This design was run with modified .lib files in place of the original ASAP7 PDK's. Gate delays, capacitances and power were changed (see the excerpt below), so these are not the results of the original ASAP7. The PDK's .lef, .gds and wire RC files are unchanged.

**src/rtl/truth_table_sweeper.sv**
```systemverilog
// Purpose : exhaustive truth-table sweep of an N_IN-input combinational block,
//           capturing its output per vector and checking it against an expected table.
// Latency : 2**N_IN*(SETTLE+1) cycles from the start edge to the done pulse.
// Backpressure: none; start is taken only when idle, abort ends a sweep at the next edge.
//
// Ports:
//   clk, rst_n        clock (rising edge), asynchronous active-low reset
//   start, abort      begin a sweep (only when idle) / cancel a running sweep
//   exp_tbl           expected table, bit i = z for abc==i, latched on the start edge
//   abc, z            vector driven to the block under check / its single output
//   busy, done        sweep in progress / one-cycle completion pulse
//   tbl               captured table
//   pass              captured table equals the latched expected table
//   err_valid         at least one mismatch
//   first_err         lowest mismatching index (0 if none)
module truth_table_sweeper #(
  parameter int N_IN   = 3,
  parameter int SETTLE = 1
) (
  input  logic                 clk,
  input  logic                 rst_n,
  input  logic                 start,
  input  logic                 abort,
  input  logic [2**N_IN-1:0]   exp_tbl,
  output logic [N_IN-1:0]      abc,
  input  logic                 z,
  output logic                 busy,
  output logic                 done,
  output logic [2**N_IN-1:0]   tbl,
  output logic                 pass,
  output logic                 err_valid,
  output logic [N_IN-1:0]      first_err
);

  localparam int W  = 2**N_IN;
  localparam int CW = (SETTLE > 0) ? $clog2(SETTLE + 1) : 1;
  localparam logic [CW-1:0]   CNT_LAST = CW'(SETTLE);
  localparam logic [N_IN-1:0] IDX_LAST = {N_IN{1'b1}};

  typedef enum logic {IDLE, RUN} state_t;

  state_t          state;
  logic [N_IN-1:0] idx;
  logic [CW-1:0]   cnt;
  logic [W-1:0]    exp_q;

  // Table as it will look once the current sample lands; used for the final
  // compare so the last vector is included on the completing edge.
  logic [W-1:0]    tbl_fin;
  logic [W-1:0]    diff;
  logic [N_IN-1:0] first_c;

  always_comb begin
    tbl_fin      = tbl;
    tbl_fin[idx] = z;
    diff         = tbl_fin ^ exp_q;
    first_c      = '0;
    // Scan downward so the lowest mismatching index is the one left standing.
    for (int i = W - 1; i >= 0; i--) begin
      if (diff[i]) first_c = i[N_IN-1:0];
    end
  end

  always_ff @(posedge clk or negedge rst_n) begin
    if (!rst_n) begin
      state     <= IDLE;
      idx       <= '0;
      cnt       <= '0;
      exp_q     <= '0;
      abc       <= '0;
      busy      <= 1'b0;
      done      <= 1'b0;
      tbl       <= '0;
      pass      <= 1'b0;
      err_valid <= 1'b0;
      first_err <= '0;
    end else begin
      done <= 1'b0;
      case (state)
        IDLE: begin
          abc <= '0;
          if (start) begin
            state     <= RUN;
            idx       <= '0;
            cnt       <= '0;
            tbl       <= '0;
            pass      <= 1'b0;
            err_valid <= 1'b0;
            first_err <= '0;
            exp_q     <= exp_tbl;
            busy      <= 1'b1;
          end
        end
        RUN: begin
          if (abort) begin
            // Partial capture in tbl is kept; no verdict is produced.
            state <= IDLE;
            busy  <= 1'b0;
            abc   <= '0;
            pass  <= 1'b0;
          end else if (cnt != CNT_LAST) begin
            cnt <= cnt + 1'b1;
          end else begin
            tbl <= tbl_fin;
            cnt <= '0;
            if (idx != IDX_LAST) begin
              idx <= idx + 1'b1;
              abc <= idx + 1'b1;
            end else begin
              state     <= IDLE;
              busy      <= 1'b0;
              done      <= 1'b1;
              abc       <= '0;
              pass      <= (diff == '0);
              err_valid <= |diff;
              first_err <= first_c;
            end
          end
        end
        default: state <= IDLE;
      endcase
    end
  end

endmodule

```
**config.mk**
```make
export PLATFORM = asap7
export DESIGN_NAME = truth_table_sweeper
export DESIGN_NICKNAME = d
export VERILOG_FILES = /design/src/rtl/truth_table_sweeper.sv
export SDC_FILE = /design/constraint.sdc
export NUM_CORES = 1
export LEC_CHECK = 0
export BC_NLDM_LIB_FILES = /design/modified/asap7sc7p5t_AO_RVT_FF_nldm_211120.lib /design/modified/asap7sc7p5t_INVBUF_RVT_FF_nldm_220122.lib /design/modified/asap7sc7p5t_OA_RVT_FF_nldm_211120.lib /design/modified/asap7sc7p5t_SIMPLE_RVT_FF_nldm_211120.lib /design/modified/asap7sc7p5t_SEQ_RVT_FF_nldm_220123.lib
export BUFFER_PORTS_ARGS = -buffer_cell BUFx4_ASAP7_75t_R
export CAP_MARGIN = 10
export CORE_MARGIN = 1
export CORE_UTILIZATION = 45
export CORNER = BC
export CTS_CLUSTER_DIAMETER = 30
export DETAILED_ROUTE_END_ITERATION = 10
export PLACE_DENSITY = 0.69
export SLEW_MARGIN = 30
export SYNTH_ARGS = -nofsm -noshare
export SYNTH_HDL_FRONTEND = slang
export SYNTH_SLANG_ARGS = --single-unit
```
**constraint.sdc**
```tcl
# times in ps, capacitances in fF
create_clock -name clk -period 250 [get_ports clk]
set_input_delay 25 -clock clk [delete_from_list [all_inputs] [get_ports clk]]
set_output_delay 25 -clock clk [all_outputs]
set_load 1 [all_outputs]
```
**asap7_excerpts/config.mk**
```make
# From asap7/config.mk (excerpt)
# The design's config.mk overrides what is set with ?=.
export DONT_USE_CELLS          = *x1p*_ASAP7* *xp*_ASAP7*
export DONT_USE_CELLS          += SDF* ICG*
export IO_PLACER_H             ?= M4
export IO_PLACER_V             ?= M5
export MIN_ROUTING_LAYER       ?= M2
export MIN_CLK_ROUTING_LAYER   ?= M4
export MAX_ROUTING_LAYER       ?= M7
```
**asap7_excerpts/tech.lef**
```lef
# From asap7/lef/asap7_tech_1x_201209.lef (excerpt)
LAYER M1
  TYPE ROUTING ;
  DIRECTION VERTICAL ;
  PITCH 0.036 ;
  WIDTH 0.018 ;
END M1
LAYER M2
  TYPE ROUTING ;
  DIRECTION HORIZONTAL ;
  WIDTH 0.018 ;
  PITCH 0.045 0.036 ;
END M2
LAYER M3
  TYPE ROUTING ;
  DIRECTION VERTICAL ;
  PITCH 0.036 ;
  WIDTH 0.018 ;
END M3
LAYER M4
  TYPE ROUTING ;
  DIRECTION HORIZONTAL ;
  PITCH 0.048 ;
  WIDTH 0.024 ;
END M4
LAYER M5
  TYPE ROUTING ;
  DIRECTION VERTICAL ;
  PITCH 0.048 ;
  WIDTH 0.024 ;
END M5
LAYER M6
  TYPE ROUTING ;
  DIRECTION HORIZONTAL ;
  PITCH 0.064 ;
  WIDTH 0.032 ;
END M6
LAYER M7
  TYPE ROUTING ;
  DIRECTION VERTICAL ;
  PITCH 0.064 ;
  WIDTH 0.032 ;
  TYPE ROUTING ;
  DIRECTION VERTICAL ;
END M7
# From asap7/lef/asap7sc7p5t_28_R_1x_220121a.lef (excerpt)
SITE asap7sc7p5t
  CLASS CORE ;
  SIZE 0.054 BY 0.270 ;
END asap7sc7p5t
```
**asap7_excerpts/setRC.tcl**
```tcl
# From asap7/setRC.tcl (excerpt)
# kohm/um and fF/um, for estimates until the routed wires are extracted.
set_layer_rc -layer M2 -resistance 4.62311E-02 -capacitance 1.84542E-01
set_layer_rc -layer M3 -resistance 3.63251E-02 -capacitance 1.53955E-01
set_layer_rc -layer M4 -resistance 2.03083E-02 -capacitance 1.89434E-01
set_layer_rc -layer M5 -resistance 1.93005E-02 -capacitance 1.71593E-01
set_layer_rc -layer M6 -resistance 1.18619E-02 -capacitance 1.76146E-01
set_layer_rc -layer M7 -resistance 1.25311E-02 -capacitance 1.47030E-01
set_wire_rc -signal -resistance 3.23151E-02 -capacitance 1.73323E-01
set_wire_rc -clock -resistance 5.13971E-02 -capacitance 1.44549E-01
```
**asap7_excerpts/modified/cells.lib**
```liberty
/* modified .lib: these are not the original PDK's values */
/* Excerpt of the modified library that the flow read. It holds, for a selection of cell families,
   the type with the most instances after synthesis of the first run. Some cells of the worst setup
   path after layout of the first run are included. Delay tables are given for some arcs of that
   path, cut to the rows and columns near its slews and loads. Where several tables fit an arc's
   edges, the slowest sets its delay; tables that set no delay on this path are left out. Further
   tables are examples, with their first few index points only. Units and nominal conditions, the
   same in each file, are given once. Everything else is left out. */
/* /design/modified/asap7sc7p5t_AO_RVT_FF_nldm_211120.lib (modified) */
library (asap7sc7p5t_AO_RVT_FF_nldm_211120) {
  delay_model : table_lookup;
  capacitive_load_unit (1,ff);
  leakage_power_unit : "1pW";
  time_unit : "1ps";
  voltage_unit : "1V";
  nom_voltage : 0.77;
  lu_table_template (delay_template_7x7_x1) {
    variable_1 : input_net_transition;
    variable_2 : total_output_net_capacitance;
  }
  power_lut_template (power_template_7x7_x1) {
    variable_1 : input_transition_time;
    variable_2 : total_output_net_capacitance;
  }
  cell (AO21x1_ASAP7_75t_R) {
    area : 0.08748;
    leakage_power () {
      value : 83.6554;
    }
    pin (Y) {
      direction : output;
      function : "(A1 * A2) + (B)";
      internal_power () {
        related_pin : "B";
        when : "(!A1 * !A2)";
        rise_power (power_template_7x7_x1) {
          index_1 ("5, 10");
          index_2 ("0.72, 1.44");
          values ( \
            "0.0797203, 0.0834707", \
            "0.0758925, 0.0789786" \
          );
        }
      }
    }
    pin (A1) {
      direction : input;
      capacitance : 0.440206;
    }
    pin (A2) {
      direction : input;
      capacitance : 0.450263;
    }
    pin (B) {
      direction : input;
      capacitance : 0.450469;
    }
  }
  cell (AO22x2_ASAP7_75t_R) {
    area : 0.1458;
    pin (Y) {
      direction : output;
      function : "(A1 * A2) + (B1 * B2)";
      timing () {
        related_pin : "A1";
        timing_sense : positive_unate;
        timing_type : combinational;
        when : "(A2 * !B1 * !B2)";
        cell_rise (delay_template_7x7_x1) {
          index_1 ("5, 10, 20, 40");
          index_2 ("1.44, 2.88");
          values ( \
            "11.0125, 12.7022", \
            "11.6506, 13.3381", \
            "12.9037, 14.5897", \
            "14.8688, 16.5836" \
          );
        }
      }
    }
    pin (A1) {
      direction : input;
      capacitance : 0.40662;
    }
    pin (A2) {
      direction : input;
      capacitance : 0.441935;
    }
    pin (B1) {
      direction : input;
      capacitance : 0.432661;
    }
    pin (B2) {
      direction : input;
      capacitance : 0.460624;
    }
  }
}
/* /design/modified/asap7sc7p5t_INVBUF_RVT_FF_nldm_220122.lib (modified) */
library (asap7sc7p5t_INVBUF_RVT_FF_nldm_211120) {
  lu_table_template (delay_template_7x7_x1) {
    variable_1 : input_net_transition;
    variable_2 : total_output_net_capacitance;
  }
  power_lut_template (power_template_7x7_x1) {
    variable_1 : input_transition_time;
    variable_2 : total_output_net_capacitance;
  }
  cell (BUFx2_ASAP7_75t_R) {
    area : 0.0729;
    leakage_power () {
      value : 101.765;
    }
    pin (Y) {
      direction : output;
      function : "A";
      timing () {
        related_pin : "A";
        timing_sense : positive_unate;
        timing_type : combinational;
        cell_rise (delay_template_7x7_x1) {
          index_1 ("5, 10, 20");
          index_2 ("1.44, 2.88");
          values ( \
            "9.62475, 11.3593", \
            "10.7812, 12.5114", \
            "12.8308, 14.5502" \
          );
        }
      }
    }
    pin (A) {
      direction : input;
      capacitance : 0.421241;
    }
  }
  cell (INVx1_ASAP7_75t_R) {
    area : 0.04374;
    leakage_power () {
      value : 48.9243;
    }
    pin (Y) {
      direction : output;
      function : "!A";
      timing () {
        related_pin : "A";
        timing_sense : negative_unate;
        timing_type : combinational;
        cell_rise (delay_template_7x7_x1) {
          index_1 ("5, 10, 20");
          index_2 ("0.72, 1.44");
          values ( \
            "4.47881, 6.18182", \
            "5.75337, 7.632", \
            "7.55712, 10.0525" \
          );
        }
      }
      internal_power () {
        related_pin : "A";
        rise_power (power_template_7x7_x1) {
          index_1 ("5, 10");
          index_2 ("0.72, 1.44");
          values ( \
            "0.131136, 0.135058", \
            "0.126261, 0.128622" \
          );
        }
      }
    }
    pin (A) {
      direction : input;
      capacitance : 0.512787;
    }
  }
}
/* /design/modified/asap7sc7p5t_OA_RVT_FF_nldm_211120.lib (modified) */
library (asap7sc7p5t_OA_RVT_FF_nldm_211120) {
  lu_table_template (delay_template_7x7_x1) {
    variable_1 : input_net_transition;
    variable_2 : total_output_net_capacitance;
  }
  cell (OA21x2_ASAP7_75t_R) {
    area : 0.10206;
    leakage_power () {
      value : 123.129;
    }
    pin (Y) {
      direction : output;
      function : "(A1 * B) + (A2 * B)";
      timing () {
        related_pin : "A1";
        timing_sense : positive_unate;
        timing_type : combinational;
        cell_rise (delay_template_7x7_x1) {
          index_1 ("5, 10");
          index_2 ("1.44, 2.88, 5.76");
          values ( \
            "10.2571, 11.9166, 14.7594", \
            "11.2155, 12.8755, 15.716" \
          );
        }
      }
    }
    pin (A1) {
      direction : input;
      capacitance : 0.661642;
    }
    pin (A2) {
      direction : input;
      capacitance : 0.693884;
    }
    pin (B) {
      direction : input;
      capacitance : 0.680863;
    }
  }
}
/* /design/modified/asap7sc7p5t_SIMPLE_RVT_FF_nldm_211120.lib (modified) */
library (asap7sc7p5t_SIMPLE_RVT_FF_nldm_250407) {
  lu_table_template (delay_template_7x7) {
    variable_1 : input_net_transition;
    variable_2 : total_output_net_capacitance;
  }
  cell (AND3x1_ASAP7_75t_R) {
    area : 0.08748;
    cell_leakage_power : 125.096;
    leakage_power () {
      value : 125.096;
    }
    pin (Y) {
      direction : output;
      function : "(A * B * C)";
    }
    pin (A) {
      direction : input;
      capacitance : 0.601056;
    }
    pin (B) {
      direction : input;
      capacitance : 0.563451;
    }
    pin (C) {
      direction : input;
      capacitance : 0.593784;
    }
  }
  cell (AND4x1_ASAP7_75t_R) {
    area : 0.10206;
    pin (Y) {
      direction : output;
      function : "(A * B * C * D)";
      timing () {
        related_pin : "D";
        timing_sense : positive_unate;
        timing_type : combinational;
        cell_fall (delay_template_7x7) {
          index_1 ("20, 40");
          index_2 ("0.72, 1.44");
          values ( \
            "10.6884, 11.9743", \
            "13.4569, 14.7962" \
          );
        }
      }
    }
    pin (A) {
      direction : input;
      capacitance : 0.604983;
    }
    pin (B) {
      direction : input;
      capacitance : 0.56475;
    }
    pin (C) {
      direction : input;
      capacitance : 0.563142;
    }
    pin (D) {
      direction : input;
      capacitance : 0.579652;
    }
  }
  cell (NAND2x1_ASAP7_75t_R) {
    area : 0.08748;
    cell_leakage_power : 146.046;
    leakage_power () {
      value : 146.046;
    }
    pin (Y) {
      direction : output;
      function : "(!A) + (!B)";
      timing () {
        related_pin : "A";
        timing_sense : negative_unate;
        timing_type : combinational;
        cell_rise (delay_template_7x7) {
          index_1 ("5, 10");
          index_2 ("0.72, 1.44");
          values ( \
            "5.89375, 7.41547", \
            "7.13942, 8.67023" \
          );
        }
      }
    }
    pin (A) {
      direction : input;
      capacitance : 1.1653;
    }
    pin (B) {
      direction : input;
      capacitance : 1.16699;
    }
  }
  cell (NOR2x1_ASAP7_75t_R) {
    area : 0.08748;
    cell_leakage_power : 96.7918;
    leakage_power () {
      value : 96.7918;
    }
    pin (Y) {
      direction : output;
      function : "(!A * !B)";
    }
    pin (A) {
      direction : input;
      capacitance : 1.11123;
    }
    pin (B) {
      direction : input;
      capacitance : 1.12627;
    }
  }
  cell (NOR2x2_ASAP7_75t_R) {
    area : 0.1458;
    pin (Y) {
      direction : output;
      function : "(!A * !B)";
      timing () {
        related_pin : "B";
        timing_sense : negative_unate;
        timing_type : combinational;
        cell_fall (delay_template_7x7) {
          index_1 ("40, 80, 160, 320");
          index_2 ("1.44, 2.88, 5.76");
          values ( \
            "13.4963, 17.5801, 24.1595", \
            "17.1869, 22.5516, 31.2276", \
            "22.1366, 29.1983, 40.4893", \
            "28.4993, 37.9484, 52.8982" \
          );
        }
      }
    }
    pin (A) {
      direction : input;
      capacitance : 2.15048;
    }
    pin (B) {
      direction : input;
      capacitance : 2.27111;
    }
  }
  cell (OR3x1_ASAP7_75t_R) {
    area : 0.08748;
    cell_leakage_power : 77.9032;
    leakage_power () {
      value : 77.9032;
    }
    pin (Y) {
      direction : output;
      function : "(A) + (B) + (C)";
    }
    pin (A) {
      direction : input;
      capacitance : 0.503345;
    }
    pin (B) {
      direction : input;
      capacitance : 0.472154;
    }
    pin (C) {
      direction : input;
      capacitance : 0.497626;
    }
  }
  cell (OR4x1_ASAP7_75t_R) {
    area : 0.10206;
    pin (Y) {
      direction : output;
      function : "(A) + (B) + (C) + (D)";
      timing () {
        related_pin : "D";
        timing_sense : positive_unate;
        timing_type : combinational;
        cell_fall (delay_template_7x7) {
          index_1 ("5, 10");
          index_2 ("1.44, 2.88");
          values ( \
            "18.7144, 21.821", \
            "19.2377, 22.341" \
          );
        }
      }
    }
    pin (A) {
      direction : input;
      capacitance : 0.505836;
    }
    pin (B) {
      direction : input;
      capacitance : 0.472507;
    }
    pin (C) {
      direction : input;
      capacitance : 0.471497;
    }
    pin (D) {
      direction : input;
      capacitance : 0.485441;
    }
  }
  cell (TIEHIx1_ASAP7_75t_R) {
    area : 0.04374;
    cell_leakage_power : 1.79023;
    leakage_power () {
      value : 1.79023;
    }
    pin (H) {
      direction : output;
      function : "1";
    }
  }
  cell (XNOR2x2_ASAP7_75t_R) {
    area : 0.16038;
    cell_leakage_power : 189.869;
    leakage_power () {
      value : 189.869;
    }
    pin (Y) {
      direction : output;
      function : "(A * B) + (!A * !B)";
      timing () {
        related_pin : "A";
        timing_sense : non_unate;
        timing_type : combinational;
        cell_rise (delay_template_7x7) {
          index_1 ("5, 10, 20");
          index_2 ("1.44, 2.88");
          values ( \
            "17.2103, 19.0922", \
            "18.1693, 20.0557", \
            "19.8477, 21.7317" \
          );
        }
      }
    }
    pin (A) {
      direction : input;
      capacitance : 1.00648;
    }
    pin (B) {
      direction : input;
      capacitance : 0.943336;
    }
  }
}
/* /design/modified/asap7sc7p5t_SEQ_RVT_FF_nldm_220123.lib (modified) */
library (asap7sc7p5t_SEQ_RVT_FF_nldm_220123) {
  lu_table_template (delay_template_7x7) {
    variable_1 : input_net_transition;
    variable_2 : total_output_net_capacitance;
  }
  power_lut_template (passive_power_template_7x1) {
    variable_1 : input_transition_time;
  }
  cell (DFFASRHQNx1_ASAP7_75t_R) {
    area : 0.37908;
    leakage_power () {
      value : 209.738;
    }
    pin (QN) {
      direction : output;
      function : "IQN";
      timing () {
        related_pin : "CLK";
        timing_sense : non_unate;
        timing_type : rising_edge;
        cell_rise (delay_template_7x7) {
          index_1 ("10, 20");
          index_2 ("11.52, 23.04");
          values ( \
            "60.6877, 85.8761", \
            "62.9054, 88.0942" \
          );
        }
      }
    }
    pin (CLK) {
      direction : input;
      capacitance : 0.49812;
      internal_power () {
        when : "(!D * !RESETN * !SETN * !QN)";
        rise_power (passive_power_template_7x1) {
          index_1 ("5, 10");
          values ( \
            "0.26091, 0.257135" \
          );
        }
      }
    }
    pin (D) {
      direction : input;
      capacitance : 0.617195;
    }
    pin (RESETN) {
      direction : input;
      capacitance : 0.79488;
    }
    pin (SETN) {
      direction : input;
      capacitance : 1.15282;
    }
    ff (IQN,IQNN) {
      clear : "!SETN";
      clocked_on : "CLK";
      next_state : "!D";
      preset : "!RESETN";
    }
  }
}
```
(results with the modified .lib)
After elaboration in Yosys (flattened, before gate mapping)
Index checks and enable logic that the tools add are counted.
W data, S select, Z words.
- register bits: 31
- bits of input ports: 13
- logic and storage cells: 88
- add/subtract/negate cells: 2
- magnitude comparators: 2
- equal/unequal tests: 8
- multiplexer cells: 54
- bitwise gates (word level): 2
- reductions and logical operators: 9
- operators with widths (cell ; number):
    $mux W3 ; 18
    $mux W8 ; 3
    $mux W1 ; 22
    $pmux W3 S2 ; 3
    $pmux W8 S2 ; 1
    $pmux W1 S2 ; 5
    $bwmux W8 ; 1
    $logic_not A8 Y1 ; 1
    $reduce_and A4 Y1 ; 2
    $reduce_or A8 Y1 ; 1
    $xor A8 B8 Y8 ; 1
    $ne A2 B2 Y1 const B ; 3
    $ne A3 B3 Y1 const B ; 2
    $reduce_and A3 Y1 ; 2
    $lt A3 B4 Y1 const B ; 1
    $ne A2 B1 Y1 const B ; 2
    $reduce_and A2 Y1 ; 2
    $add A3 B1 Y3 const B ; 1
    $demux W1 S3 ; 1
    $ge A3 B1 Y1 const B ; 1
    $ne A3 B2 Y1 const B ; 1
    $add A1 B1 Y1 const B ; 1
    $logic_and A1 B1 Y1 ; 1
    $not A1 Y1 ; 1

Longest topological paths before layout
Gate-level depths: netlist of the first run.
- depth in word-level cells: 18
- mapped depth: 8

Least setup slack after synthesis of the first run
OpenSTA, ideal clock, no wires.
- path kind: flip-flop to flip-flop
- start: reg idx[0]
- end: reg first_err[1]
- arrival time: 133.6 ps
- slack: 104.6 ps
- stages on the path, launching flop included: 9
- buffers on the path: 3
- cell sequence: DFFASRHQNx1 BUFx12f BUFx3 OR4x1 OA211x2 NOR2x1 AO31x2 AO32x1 BUFx6f
- cells in the longest elaborated chain, start to end: 18
- elaborated cells between the ends (all ways): 22
- ends and longest elaborated chain (element ; line ; source):
    start: declaration ; 43 ; logic [N_IN-1:0] idx;
    start signal: assignment ; 107 ; idx <= idx + 1'b1;
    $lt A3 B4 Y1 (implied by the code) / $ge A3 B1 Y1 (equally long branches) ; 55 ; tbl_fin[idx] = z;
    $logic_and A1 B1 Y1 (implied by the code) ; 55 ;
    $mux W1 (implied by the code) ; 55 ;
    $demux W1 S3 ; 55 ;
    $bwmux W8 ; 55 ;
    $xor A8 B8 Y8 ; 56 ; diff = tbl_fin ^ exp_q;
    $mux W3 (8 in a row) ; 60 ; if (diff[i]) first_c = i[N_IN-1:0];
    $mux W3 ; 106 ; if (idx != IDX_LAST) begin
    $mux W3 ; 101 ; end else if (cnt != CNT_LAST) begin
    $mux W3 ; 95 ; if (abort) begin
    $pmux W3 S2 ; 79 ; case (state)
    end signal: assignment ; 116 ; first_err <= first_c;
    end: declaration ; 32 ; output logic [N_IN-1:0] first_err
Several ways; a longest one is shown, not always the timed one. The select of a mux whose other input is x is not followed.
A chain may end at the register's enable or synchronous reset.

Worst setup path after layout of the first run
- start: reg idx[1]
- end: reg pass
- cells in the longest elaborated chain, start to end: 11
- elaborated cells between the ends (all ways): 15
- ends and longest elaborated chain (element ; line ; source):
    $lt A3 B4 Y1 (implied by the code) / $ge A3 B1 Y1 (equally long branches) ; 55 ;
    $logic_and A1 B1 Y1 (implied by the code) ; 55 ;
    $mux W1 (implied by the code) ; 55 ;
    $demux W1 S3 ; 55 ;
    $bwmux W8 ; 55 ;
    $xor A8 B8 Y8 ; 56 ;
    $logic_not A8 Y1 ; 114 ; pass <= (diff == '0);
    $mux W1 ; 106 ;
    $mux W1 ; 101 ;
    $mux W1 ; 95 ;
    $pmux W1 S2 ; 79 ;
    end signal: assignment ; 114 ;
    end: declaration ; 30 ; output logic pass,
Several ways; a longest one is shown, not always the timed one. The select of a mux whose other input is x is not followed.

Use of the excerpt's cells after synthesis of the first run
- cells by type (cell ; number ; total area (um^2)):
    DFFASRHQNx1 ; 31 ; 11.751
    INVx1 ; 31 ; 1.356
    AO21x1 ; 23 ; 2.012
    NOR2x1 ; 14 ; 1.225
    AND3x1 ; 11 ; 0.962
    OR3x1 ; 11 ; 0.962
    BUFx2 ; 10 ; 0.729
    OA21x2 ; 9 ; 0.919
    OR4x1 ; 7 ; 0.714
    NAND2x1 ; 6 ; 0.525
    AND4x1 ; 4 ; 0.408
    XNOR2x2 ; 3 ; 0.481
    AO22x2 ; 1 ; 0.146
    NOR2x2 ; 1 ; 0.146
    TIEHIx1 ; 1 ; 0.044
    types not in the excerpt (17) ; 48 ; 6.167
    total ; 211 ; 28.548

Cell delays on the worst setup path of the routed design of the first run
Extracted parasitics: loads include the wires, and delays are computed at the effective capacitance, not at the whole load.
- path kind: flip-flop to flip-flop
- launch clock arrival: 25.2 ps
- arc by arc (cell ; timing arc ; edges ; input wire delay (ps) ; slew at the input (ps) ; fanout ; output load (fF) ; cell delay (ps) ; output arrival (ps)):
    DFFASRHQNx1 ; CLK->QN ; rise->rise ; 0.0 ; 15.1 ; 16 ; 15.16 ; 69.1 ; 94.3
    NOR2x2 ; B->Y ; rise->fall ; 1.7 ; 82.9 ; 6 ; 4.56 ; 27.8 ; 123.9
    AND4x1 ; D->Y ; fall->fall ; 0.2 ; 35.2 ; 1 ; 0.51 ; 12.4 ; 136.5
    OR4x1 ; D->Y ; fall->fall ; 0.0 ; 4.3 ; 3 ; 2.54 ; 20.9 ; 157.4
    OR3x1 ; C->Y ; fall->fall ; 0.3 ; 13.0 ; 3 ; 2.89 ; 18.4 ; 176.1
    NOR3x1 ; A->Y ; fall->rise ; 0.2 ; 12.9 ; 2 ; 1.42 ; 12.6 ; 188.9
    AO22x2 ; A1->Y ; rise->rise ; 0.1 ; 18.3 ; 1 ; 0.75 ; 11.9 ; 200.8
- arrival time: 200.9 ps
- data required time: 264.1 ps
- slack: 63.2 ps

(results with the modified .lib)
==> results of run 1 <==
layout make-up:
type,instances,share of cell area
tie cells,31,0.0407
repair buffers,31,0.0946
multi-input cells,130,0.406
clock buffers,6,0.0136
inverters,31,0.0407
flip-flops and latches,31,0.353
well taps,58,0.0508
logic make-up (layout without fill, tap and decap cells):
family	count (synthesis)	in the layout	synth area share
compound gates	56	56	0.216
xor+xnor	5	5	0.0286
buf+inv	49	68	0.113
flops	31	31	0.412
other cells	1	31	0.00153
simple gates	69	69	0.229
sequential cells by signal (all words and copies together), names as in the netlist:
signal     flops
done           1
first_err      3
busy           1
abc            3
tbl            8
err_valid      1
pass           1
exp_q          8
state          1
cnt            1
idx            3
worst max-delay path by stage:
stage / start / endpoint / slack [ps] / cells after the start
floorplan: idx[0] / first_err[1] / 105 / 8
detailed placement: idx[1] / pass / 67 / 6
global placement: idx[1] / pass / 70 / 6
finish: idx[1] / pass / 63 / 6
global route: idx[1] / pass / 58 / 6
CTS: idx[1] / pass / 64 / 6
synth_stat cells:
cell	count	area share
AND4x1	4	0.014
BUFx12f	1	0.0092
AND3x1	11	0.034
BUFx2	10	0.026
AO32x1	5	0.020
AO31x2	1	0.0082
INVx1	31	0.047
AO21x1	23	0.070
OR3x1	11	0.034
BUFx3	2	0.0061
XNOR2x2	3	0.017
NAND3x1	1	0.0056
OAI21x1	3	0.012
OR4x1	7	0.025
NOR3x1	3	0.017
NOR2x1	14	0.043
XNOR2x1	1	0.0061
OR2x2	7	0.021
NAND2x1	6	0.018
AND2x2	4	0.012
AO22x2	1	0.0051
DFFASRHQNx1	31	0.41
OA221x2	1	0.0082
OA21x2	9	0.032
AOI21x1	3	0.012
TIEHIx1	1	0.0015
OA211x2	7	0.029
XOR2x2	1	0.0056
NOR2x2	1	0.0051
BUFx4f	1	0.0041
BUFx6f	4	0.020
AOI211x1	3	0.018
report_power, final:
group          leakage, nW  switching (mW)  internal, mW  total, mW
combinational         16.9           0.118         0.100      0.219
sequential            3.61          0.0431         0.132      0.175
clock                0.331          0.0568        0.0293     0.0861
metal layers:
metal | wire (um) | track usage | vias to the layer above
M1 | - | - | 776
M2 | 211 | 0.158 | 1108
M3 | 261 | 0.133 | 99
M4 | 47 | 0.0263 | 17
M5 | 15 | 0.0206 | 0
M6 | 0 | 0 | 0
M7 | 0 | 0 | -
per-stage QoR:
| step | utilization | power [mW] |
|---|---|---|
| 5_1_grt | 0.536 | 0.502 |
| 6_report | 0.536 | 0.480 |
| 2_1_floorplan | - | 0.377 |
| 3_5_place_dp | 0.528 | 0.396 |
| 4_1_cts | 0.536 | 0.481 |
| 3_3_place_gp | 0.528 | 0.394 |
worst register-to-register path: stages (launching register included):
cell,delay [ps]
DFFASRHQNx1,69
NOR2x2,30
AND4x1,13
OR4x1,21
OR3x1,19
NOR3x1,13
AO22x2,12
==> impl_metrics.json, run 1 <==
{
  "place_inst": 312,
  "required_ps": 264,
  "fill_cells": 356,
  "hold_ws_ps": 4.23,
  "register_area_um2": 11.8,
  "drt_iter0_markers": 44,
  "cts_hold_buf": 0,
  "avgSynthCellArea_um2": 0.135,
  "layout_common_cells": "31 x INVx1, 31 x DFFASRHQNx1, 31 x TIEHIx1",
  "ys_seq_area_frac": 0.412,
  "finalNonFillerCells": 318,
  "slew_headroom": 0.741,
  "io_buffers": 30,
  "path_max_fanout": 16,
  "path_clk_slew_ps": 15,
  "hold_viol": 0,
  "die_w_um": 9.96,
  "fin_area_um2": 33.3,
  "setup_viol": 0,
  "dp_hpwl_um": 396,
  "track_usage": 0.0691,
  "worst_slack_ps": 63.2,
  "drive_gt1_frac": 0.277,
  "syn_inst": 211,
  "gr-total-overflow": 0,
  "core_region_area_um2": 62.2,
  "area_growth_pct": 16.6,
  "clkLatencyLatePin_ps": 26,
  "critical_path.max_stage_delay_ps": 69,
  "tritoncts": "done",
  "ff2ff_path_depth": 6,
  "multiInputGateArea_um2": 13.5,
  "pre_cts_ws_ps": 66.7,
  "initial_core_util": 0.459,
  "viasPerCell": 6.29,
  "antenna_cells": 0,
  "postCtsSetupRepairBufs": 0,
  "fin_skew_ps": 2.33,
  "numCtsBuffers": 5,
  "routedWlPerCell_um": 1.69,
  "run_status": "completed",
  "crit_buf_inv": 0,
  "syn_area_um2": 28.5,
  "synth_cell_types": 32,
  "crit_path_start_kind": "flip-flop",
  "ant_nets": 0,
  "clockBufferDepth": 2,
  "synth_warnings": 1,
  "reg2reg_from": "idx[1]",
  "route.vias.total": 2000,
  "grt_max_degree": 32,
  "fp.dieH_um": 9.96,
  "clockRootBuffer": "BUFx2",
  "die_area_um2": 99.3,
  "htree_levels": 2,
  "setup-tns-final_ps": 0,
  "rows": 29,
  "maxCapViolCount": 0,
  "pwr_density_cell_mw_per_mm2": 14400,
  "grt_pass1_vias": 1846,
  "drt_wl_total_um": 536,
  "route.detailed.drc": 0,
  "cts_sinks": 31,
  "place_area_um2": 32.8,
  "grt_pass1_wl_um": 868,
  "place.gp.congestion": 0.552,
  "worst_ep_arrival_time_ps": 201,
  "min_period_ps": 187,
  "cts_resized": 0,
  "criticalPathCategory": "reg2reg",
  "fin_nets": 274,
  "ys_ff_latch": 31,
  "critical_path.top_delay_family": "simple AND/OR/NAND/NOR gates",
  "crit_path_end_kind": "flip-flop",
  "first_pass_iters": 2,
  "min_path_type": "in2async",
  "rsz0062_at_grt": "false",
  "ir_worst_vdd_v": 0.00305,
  "finalCritPeriodShare": 0.747,
  "total_leakage_power_nw": 20.9,
  "worstMarginPinSlew_ps": 83.0,
  "ios": 31,
  "fmax_mhz": 5350,
  "slew_viol_final": 0,
  "path_cells": "NOR2x2, AND4x1, OR4x1, OR3x1, NOR3x1, AO22x2",
  "r2r-end": "pass",
  "cp_slowest_cell": "DFFASRHQNx1",
  "r2r_slack_ps": 63
}
No activity file was read; power rests on OpenSTA's default activity.
==> run 2, diff against run 1 <==
==> constraint.sdc (replaced) <==
# times in ps, capacitances in fF
create_clock -name clk -period 195 [get_ports clk]
set_input_delay 19.5 -clock clk [delete_from_list [all_inputs] [get_ports clk]]
set_output_delay 19.5 -clock clk [all_outputs]
set_load 1 [all_outputs]
(results with the modified .lib)
==> run 2 against run 1 <==
Critical path depth increased by 1. Hold slack got worse by 1.3 ps. Setup slack got worse by 34 ps. Critical path type unchanged. Largest cell class unchanged.
==> impl_metrics.json, run 2 (same netlist as run 1, synthesis figures left out) <==
{
  "run_status": "completed",
  "m2_length_um": 214,
  "ios": 31,
  "utilization": 0.547,
  "io_buffers": 30,
  "clkLatencyLatePin_ps": 26,
  "grtUsagem4": 0.0222,
  "clockBufferDepth": 2,
  "min_from": "exp_tbl[1]",
  "slew_viol_final": 0,
  "grt_pass1_wl_um": 860,
  "crit_path_end_kind": "flip-flop",
  "r2r_slack_ps": 29,
  "ant_nets": 0,
  "use_m3": 0.129,
  "antenna_cells": 0,
  "reg2reg_from": "idx[1]",
  "criticalPathCategory": "reg2reg",
  "cts_sinks": 31,
  "drt_wl_total_um": 528,
  "first_pass_iters": 3,
  "place_inst": 318,
  "path_clk_slew_ps": 17,
  "area_growth_pct": 19.2,
  "finalNonFillerCells": 327,
  "ff2ff_path_depth": 7,
  "routedWlPerCell_um": 1.61,
  "route.vias.total": 2017,
  "core_region_area_um2": 62.2,
  "crit_path_start_kind": "flip-flop",
  "route.detailed.drc": 0,
  "gr-total-overflow": 0,
  "die_area_um2": 99.3,
  "rows": 29,
  "hold_depth": 2,
  "htree_levels": 2,
  "fp.dieH_um": 9.96,
  "initial_core_util": 0.459,
  "finalCritPeriodShare": 0.853,
  "drt_iter0_markers": 46,
  "register_area_um2": 11.8,
  "min_path_type": "in2reg",
  "place_area_um2": 33.4,
  "holdPathEnd": "exp_q[1]",
  "rsz0062_at_grt": "false",
  "dp_hpwl_um": 401,
  "tritoncts": "done",
  "drive_gt1_frac": 0.301,
  "min_period_ps": 166,
  "cts_resized": 0,
  "worstMarginPinSlew_ps": 52.1,
  "total_leakage_power_nw": 22.0,
  "die_w_um": 9.96,
  "slew_headroom": 0.837,
  "required_ps": 211,
  "fill_cells": 375,
  "pwr_density_cell_mw_per_mm2": 18700,
  "setup_viol": 0,
  "track_usage": 0.0678,
  "numCtsBuffers": 5,
  "p_total_mw": 0.637,
  "largest_registers": "exp_q (8), tbl (8)",
  "maxCapViolCount": 0,
  "hold_viol": 0,
  "wl_m4_um": 44,
  "gr-usage-m2": 0.159,
  "fin_nets": 281,
  "ir_worst_vdd_v": 0.00372,
  "grt_pass1_vias": 1816,
  "place.gp.congestion": 0.547,
  "clockRootBuffer": "BUFx2",
  "fin_skew_ps": 1.80,
  "path_max_fanout": 10,
  "fmax_mhz": 6010,
  "worst_ep_arrival_time_ps": 182,
  "layout_common_cells": "31 x INVx1, 31 x DFFASRHQNx1, 31 x TIEHIx1",
  "multiInputGateArea_um2": 13.5,
  "wl_m3_um": 252,
  "fin_area_um2": 34.0,
  "viasPerCell": 6.17,
  "r2r-end": "pass",
  "top_usage_layer": "M2",
  "setup-tns-final_ps": 0,
  "grt_max_degree": 32
}
==> run 2: cell types whose count changed in the layout (fill, tap and decap cells not counted) <==
cell,delta
BUFx3,+5
INVx2,+1
INVx3,+1
BUFx2,+1
INVx4,+1
==> run 2: routing by layer <==
metal / up-vias / part of all wire
M5: 0 / 0.032
M4: 17 / 0.083
M6: 0 / 0
M7: - / 0
M1: 792 / -
M3: 106 / 0.48
M2: 1102 / 0.41
==> run 2: layout make-up <==
| class | instances | area share |
|---|---|---|
| Tie cell | 31 | 0.0399 |
| Clock buffer | 5 | 0.0107 |
| Tap cell | 58 | 0.0497 |
| Clock inverter | 3 | 0.00643 |
| Timing Repair Buffer | 38 | 0.110 |
| Multi-Input combinational cell | 130 | 0.398 |
| Inverter | 31 | 0.0399 |
| Sequential cell | 31 | 0.345 |
==> run 2: worst max path at each step <==
stage           start      endpoint  cells past startpoint
5_1_grt        idx[1]          pass                      6
6_report       idx[1]          pass                      7
2_1_floorplan  idx[0]  first_err[1]                      8
3_5_place_dp   idx[1]          pass                      7
4_1_cts        idx[1]          pass                      7
3_3_place_gp   idx[1]          pass                      7
==> run 2: through the flow <==
stage,setup WS (ps),hold WS [ps]
floorplan,49.6,5.64
global placement,32.1,28.3
detailed placement,30.9,28.2
CTS,28.9,2.28
global route,24.3,0.835
finish,28.7,2.89
==> run 2: critical path, stage by stage (launching register included) <==
cell,delay [ps]
DFFASRHQNx1,55
BUFx3,18
AND4x1,13
AO21x1,9
XNOR2x2,22
OR2x2,13
NOR3x1,13
AO22x2,12
==> run 2: power breakdown <==
part	leakage (nW)	internal, mW	switching, mW
Combinational	17.9	0.138	0.167
Clock	0.475	0.0355	0.0840
Sequential	3.61	0.169	0.0431
Total	22.0	0.343	0.294
==> run 2: repair_timing <==
| action | CTS | global route |
|---|---|---|
| endpoints found under the hold margin | 10 | 0 |
| hold buffers | 1 | 0 |
| setup buffers | 0 | 0 |
==> run 3, diff against run 2 <==
--- a/config.mk
+++ b/config.mk
@@ -8,11 +8,13 @@
 export BC_NLDM_LIB_FILES = /design/modified/asap7sc7p5t_AO_RVT_FF_nldm_211120.lib /design/modified/asap7sc7p5t_INVBUF_RVT_FF_nldm_220122.lib /design/modified/asap7sc7p5t_OA_RVT_FF_nldm_211120.lib /design/modified/asap7sc7p5t_SIMPLE_RVT_FF_nldm_211120.lib /design/modified/asap7sc7p5t_SEQ_RVT_FF_nldm_220123.lib
 export BUFFER_PORTS_ARGS = -buffer_cell BUFx4_ASAP7_75t_R
 export CAP_MARGIN = 10
+export CORE_ASPECT_RATIO = 1.2
 export CORE_MARGIN = 1
 export CORE_UTILIZATION = 45
 export CORNER = BC
 export CTS_CLUSTER_DIAMETER = 30
 export DETAILED_ROUTE_END_ITERATION = 10
+export GPL_TIMING_DRIVEN = 0
 export PLACE_DENSITY = 0.69
 export SLEW_MARGIN = 30
 export SYNTH_ARGS = -nofsm -noshare
(results with the modified .lib)
==> run 3 against run 2 <==
Critical path depth up 1. Clock skew up 0.61 ps. Utilization up 1.7 points. First-iteration DRC count up 13%. Sequential power down 9.9%. Global-route usage up 0.42 points. Combinational power up 14%. Clock-buffer cell count up 2. Largest cell class unchanged.
==> impl_metrics.json, run 3 (same netlist as run 1, synthesis figures left out) <==
{
  "r2r-end": "first_err[1]",
  "ant_nets": 0,
  "min_period_ps": 153,
  "cts_sinks": 31,
  "m2_length_um": 204,
  "crit_path_end_kind": "flip-flop",
  "pwr_density_cell_mw_per_mm2": 18900,
  "hold_depth": 2,
  "viasPerCell": 6.11,
  "grt_max_degree": 32,
  "first_pass_iters": 2,
  "fill_cells": 381,
  "p_int_mw": 0.375,
  "min_path_type": "in2reg",
  "drt_wl_total_um": 547,
  "required_ps": 211,
  "die_area_um2": 99.4,
  "rsz0062_at_grt": "false",
  "initial_core_util": 0.457,
  "postCtsSetupRepairBufs": 0,
  "tritoncts": "done",
  "fp.dieH_um": 10.7,
  "r2r_slack_ps": 42,
  "clockBufferDepth": 2,
  "wl_m3_um": 281,
  "path_clk_slew_ps": 17,
  "cts_resized": 0,
  "rows": 32,
  "setup_viol": 0,
  "area_growth_pct": 23.5,
  "grt_pass1_wl_um": 906,
  "htree_levels": 2,
  "pwr-share-seq": 0.288,
  "io_buffers": 28,
  "multiInputGateArea_um2": 13.5,
  "drt_iter0_markers": 52,
  "clockPowerShare": 0.189,
  "p_total_mw": 0.665,
  "fmax_mhz": 6540,
  "core_region_area_um2": 62.5,
  "slew_headroom": 0.841,
  "grt_pass1_vias": 1985,
  "holdPathEnd": "exp_q[7]",
  "maxCapViolCount": 0,
  "routedWlPerCell_um": 1.60,
  "wl_m4_um": 44,
  "numCtsBuffers": 5,
  "crit_path_start_kind": "flip-flop",
  "dp_hpwl_um": 418,
  "slew_viol_final": 0,
  "switchingPower_mw": 0.291,
  "utilization": 0.564,
  "route.detailed.drc": 0,
  "finalCritPeriodShare": 0.784,
  "route.vias.total": 2091,
  "reg2reg_from": "idx[0]",
  "clkLatencyLatePin_ps": 26,
  "run_status": "completed",
  "place.gp.congestion": 0.517,
  "switching_share": 0.437,
  "clockRootBuffer": "BUFx2",
  "die_w_um": 9.27,
  "worstMarginPinSlew_ps": 51.0,
  "power.share.combinational": 0.523,
  "ios": 31,
  "hold_viol": 0,
  "min_from": "exp_tbl[7]",
  "total_leakage_power_nw": 23.7,
  "path_max_fanout": 10,
  "criticalPathCategory": "reg2reg",
  "track_usage": 0.0720,
  "ff2ff_path_depth": 8,
  "gr-total-overflow": 0,
  "ir_worst_vdd_v": 0.00396,
  "layout_common_cells": "31 x INVx1, 31 x DFFASRHQNx1, 31 x TIEHIx1",
  "setup-tns-final_ps": 0,
  "worst_ep_arrival_time_ps": 169,
  "fin_nets": 290,
  "drive_gt1_frac": 0.324,
  "cts_hold_buf": 0,
  "register_area_um2": 11.8,
  "antenna_cells": 0,
  "fin_skew_ps": 2.41,
  "largest_registers": "exp_q (8), tbl (8)"
}
[run 3: cell count changes in the layout (fill, tap and decap cells not counted), sizes merged]
cell	change
INV	-2
BUF	+11
[run 3: routing by layer]
| metal | up-vias | share of wire | global-route usage |
|---|---|---|---|
| M7 | - | 0 | 0 |
| M1 | 810 | - | - |
| M2 | 1149 | 0.37 | 0.149 |
| M6 | 0 | 0 | 0 |
| M3 | 112 | 0.51 | 0.157 |
| M5 | 0 | 0.029 | 0.0214 |
| M4 | 20 | 0.080 | 0.0221 |
[run 3: area by class of cell]
| class | instances | area share |
|---|---|---|
| multi-input cells | 130 | 0.384 |
| flip-flops and latches | 31 | 0.333 |
| repair buffers | 29 | 0.0831 |
| plain buffers | 18 | 0.0529 |
| well taps | 64 | 0.0529 |
| inverters | 31 | 0.0384 |
| tie cells | 31 | 0.0384 |
| clock buffers | 7 | 0.0153 |
| clock inverters | 1 | 0.00207 |
[run 3: worst max-delay path, cell delays in order (launching register included)]
cell         delay (ps)
DFFASRHQNx1          37
BUFx12f              12
BUFx3                14
OR4x1                17
OA211x2              18
NOR2x1               12
AO31x2               11
AO32x1               12
BUFx6f                8
[run 3: metrics by stage]
stage / setup WS [ps] / cells / hold WS [ps] / cell area (um^2)
2_1_floorplan: 49.6 / 241 / 5.64 / 29.9
3_3_place_gp: 44.6 / 333 / 28.5 / 34.6
3_5_place_dp: 44.3 / 333 / 28.3 / 34.6
4_1_cts: 41.9 / 341 / 0.655 / 35.2
5_1_grt: 37.4 / 342 / 1.29 / 35.3
6_report: 42.2 / 342 / 2.56 / 35.3
[run 3: power groups by stage]
| stage | logic (mW) | registers [mW] | clock network [mW] |
|---|---|---|---|
| 3_5_place_dp | 0.349 | 0.195 | 0 |
| 6_report | 0.348 | 0.191 | 0.126 |
| 2_1_floorplan | 0.290 | 0.192 | 0 |
| 4_1_cts | 0.350 | 0.191 | 0.130 |
| 3_3_place_gp | 0.346 | 0.195 | 0 |
| 5_1_grt | 0.369 | 0.193 | 0.136 |
[run 3: worst max-delay path by stage]
| stage | endpoint | cells after the start | slack, ps | startpoint |
|---|---|---|---|---|
| 2_1_floorplan | first_err[1] | 8 | 50 | idx[0] |
| 3_3_place_gp | first_err[1] | 8 | 45 | idx[0] |
| 3_5_place_dp | first_err[1] | 8 | 44 | idx[0] |
| 4_1_cts | first_err[1] | 8 | 42 | idx[0] |
| 5_1_grt | first_err[1] | 8 | 37 | idx[0] |
| 6_report | first_err[1] | 8 | 42 | idx[0] |
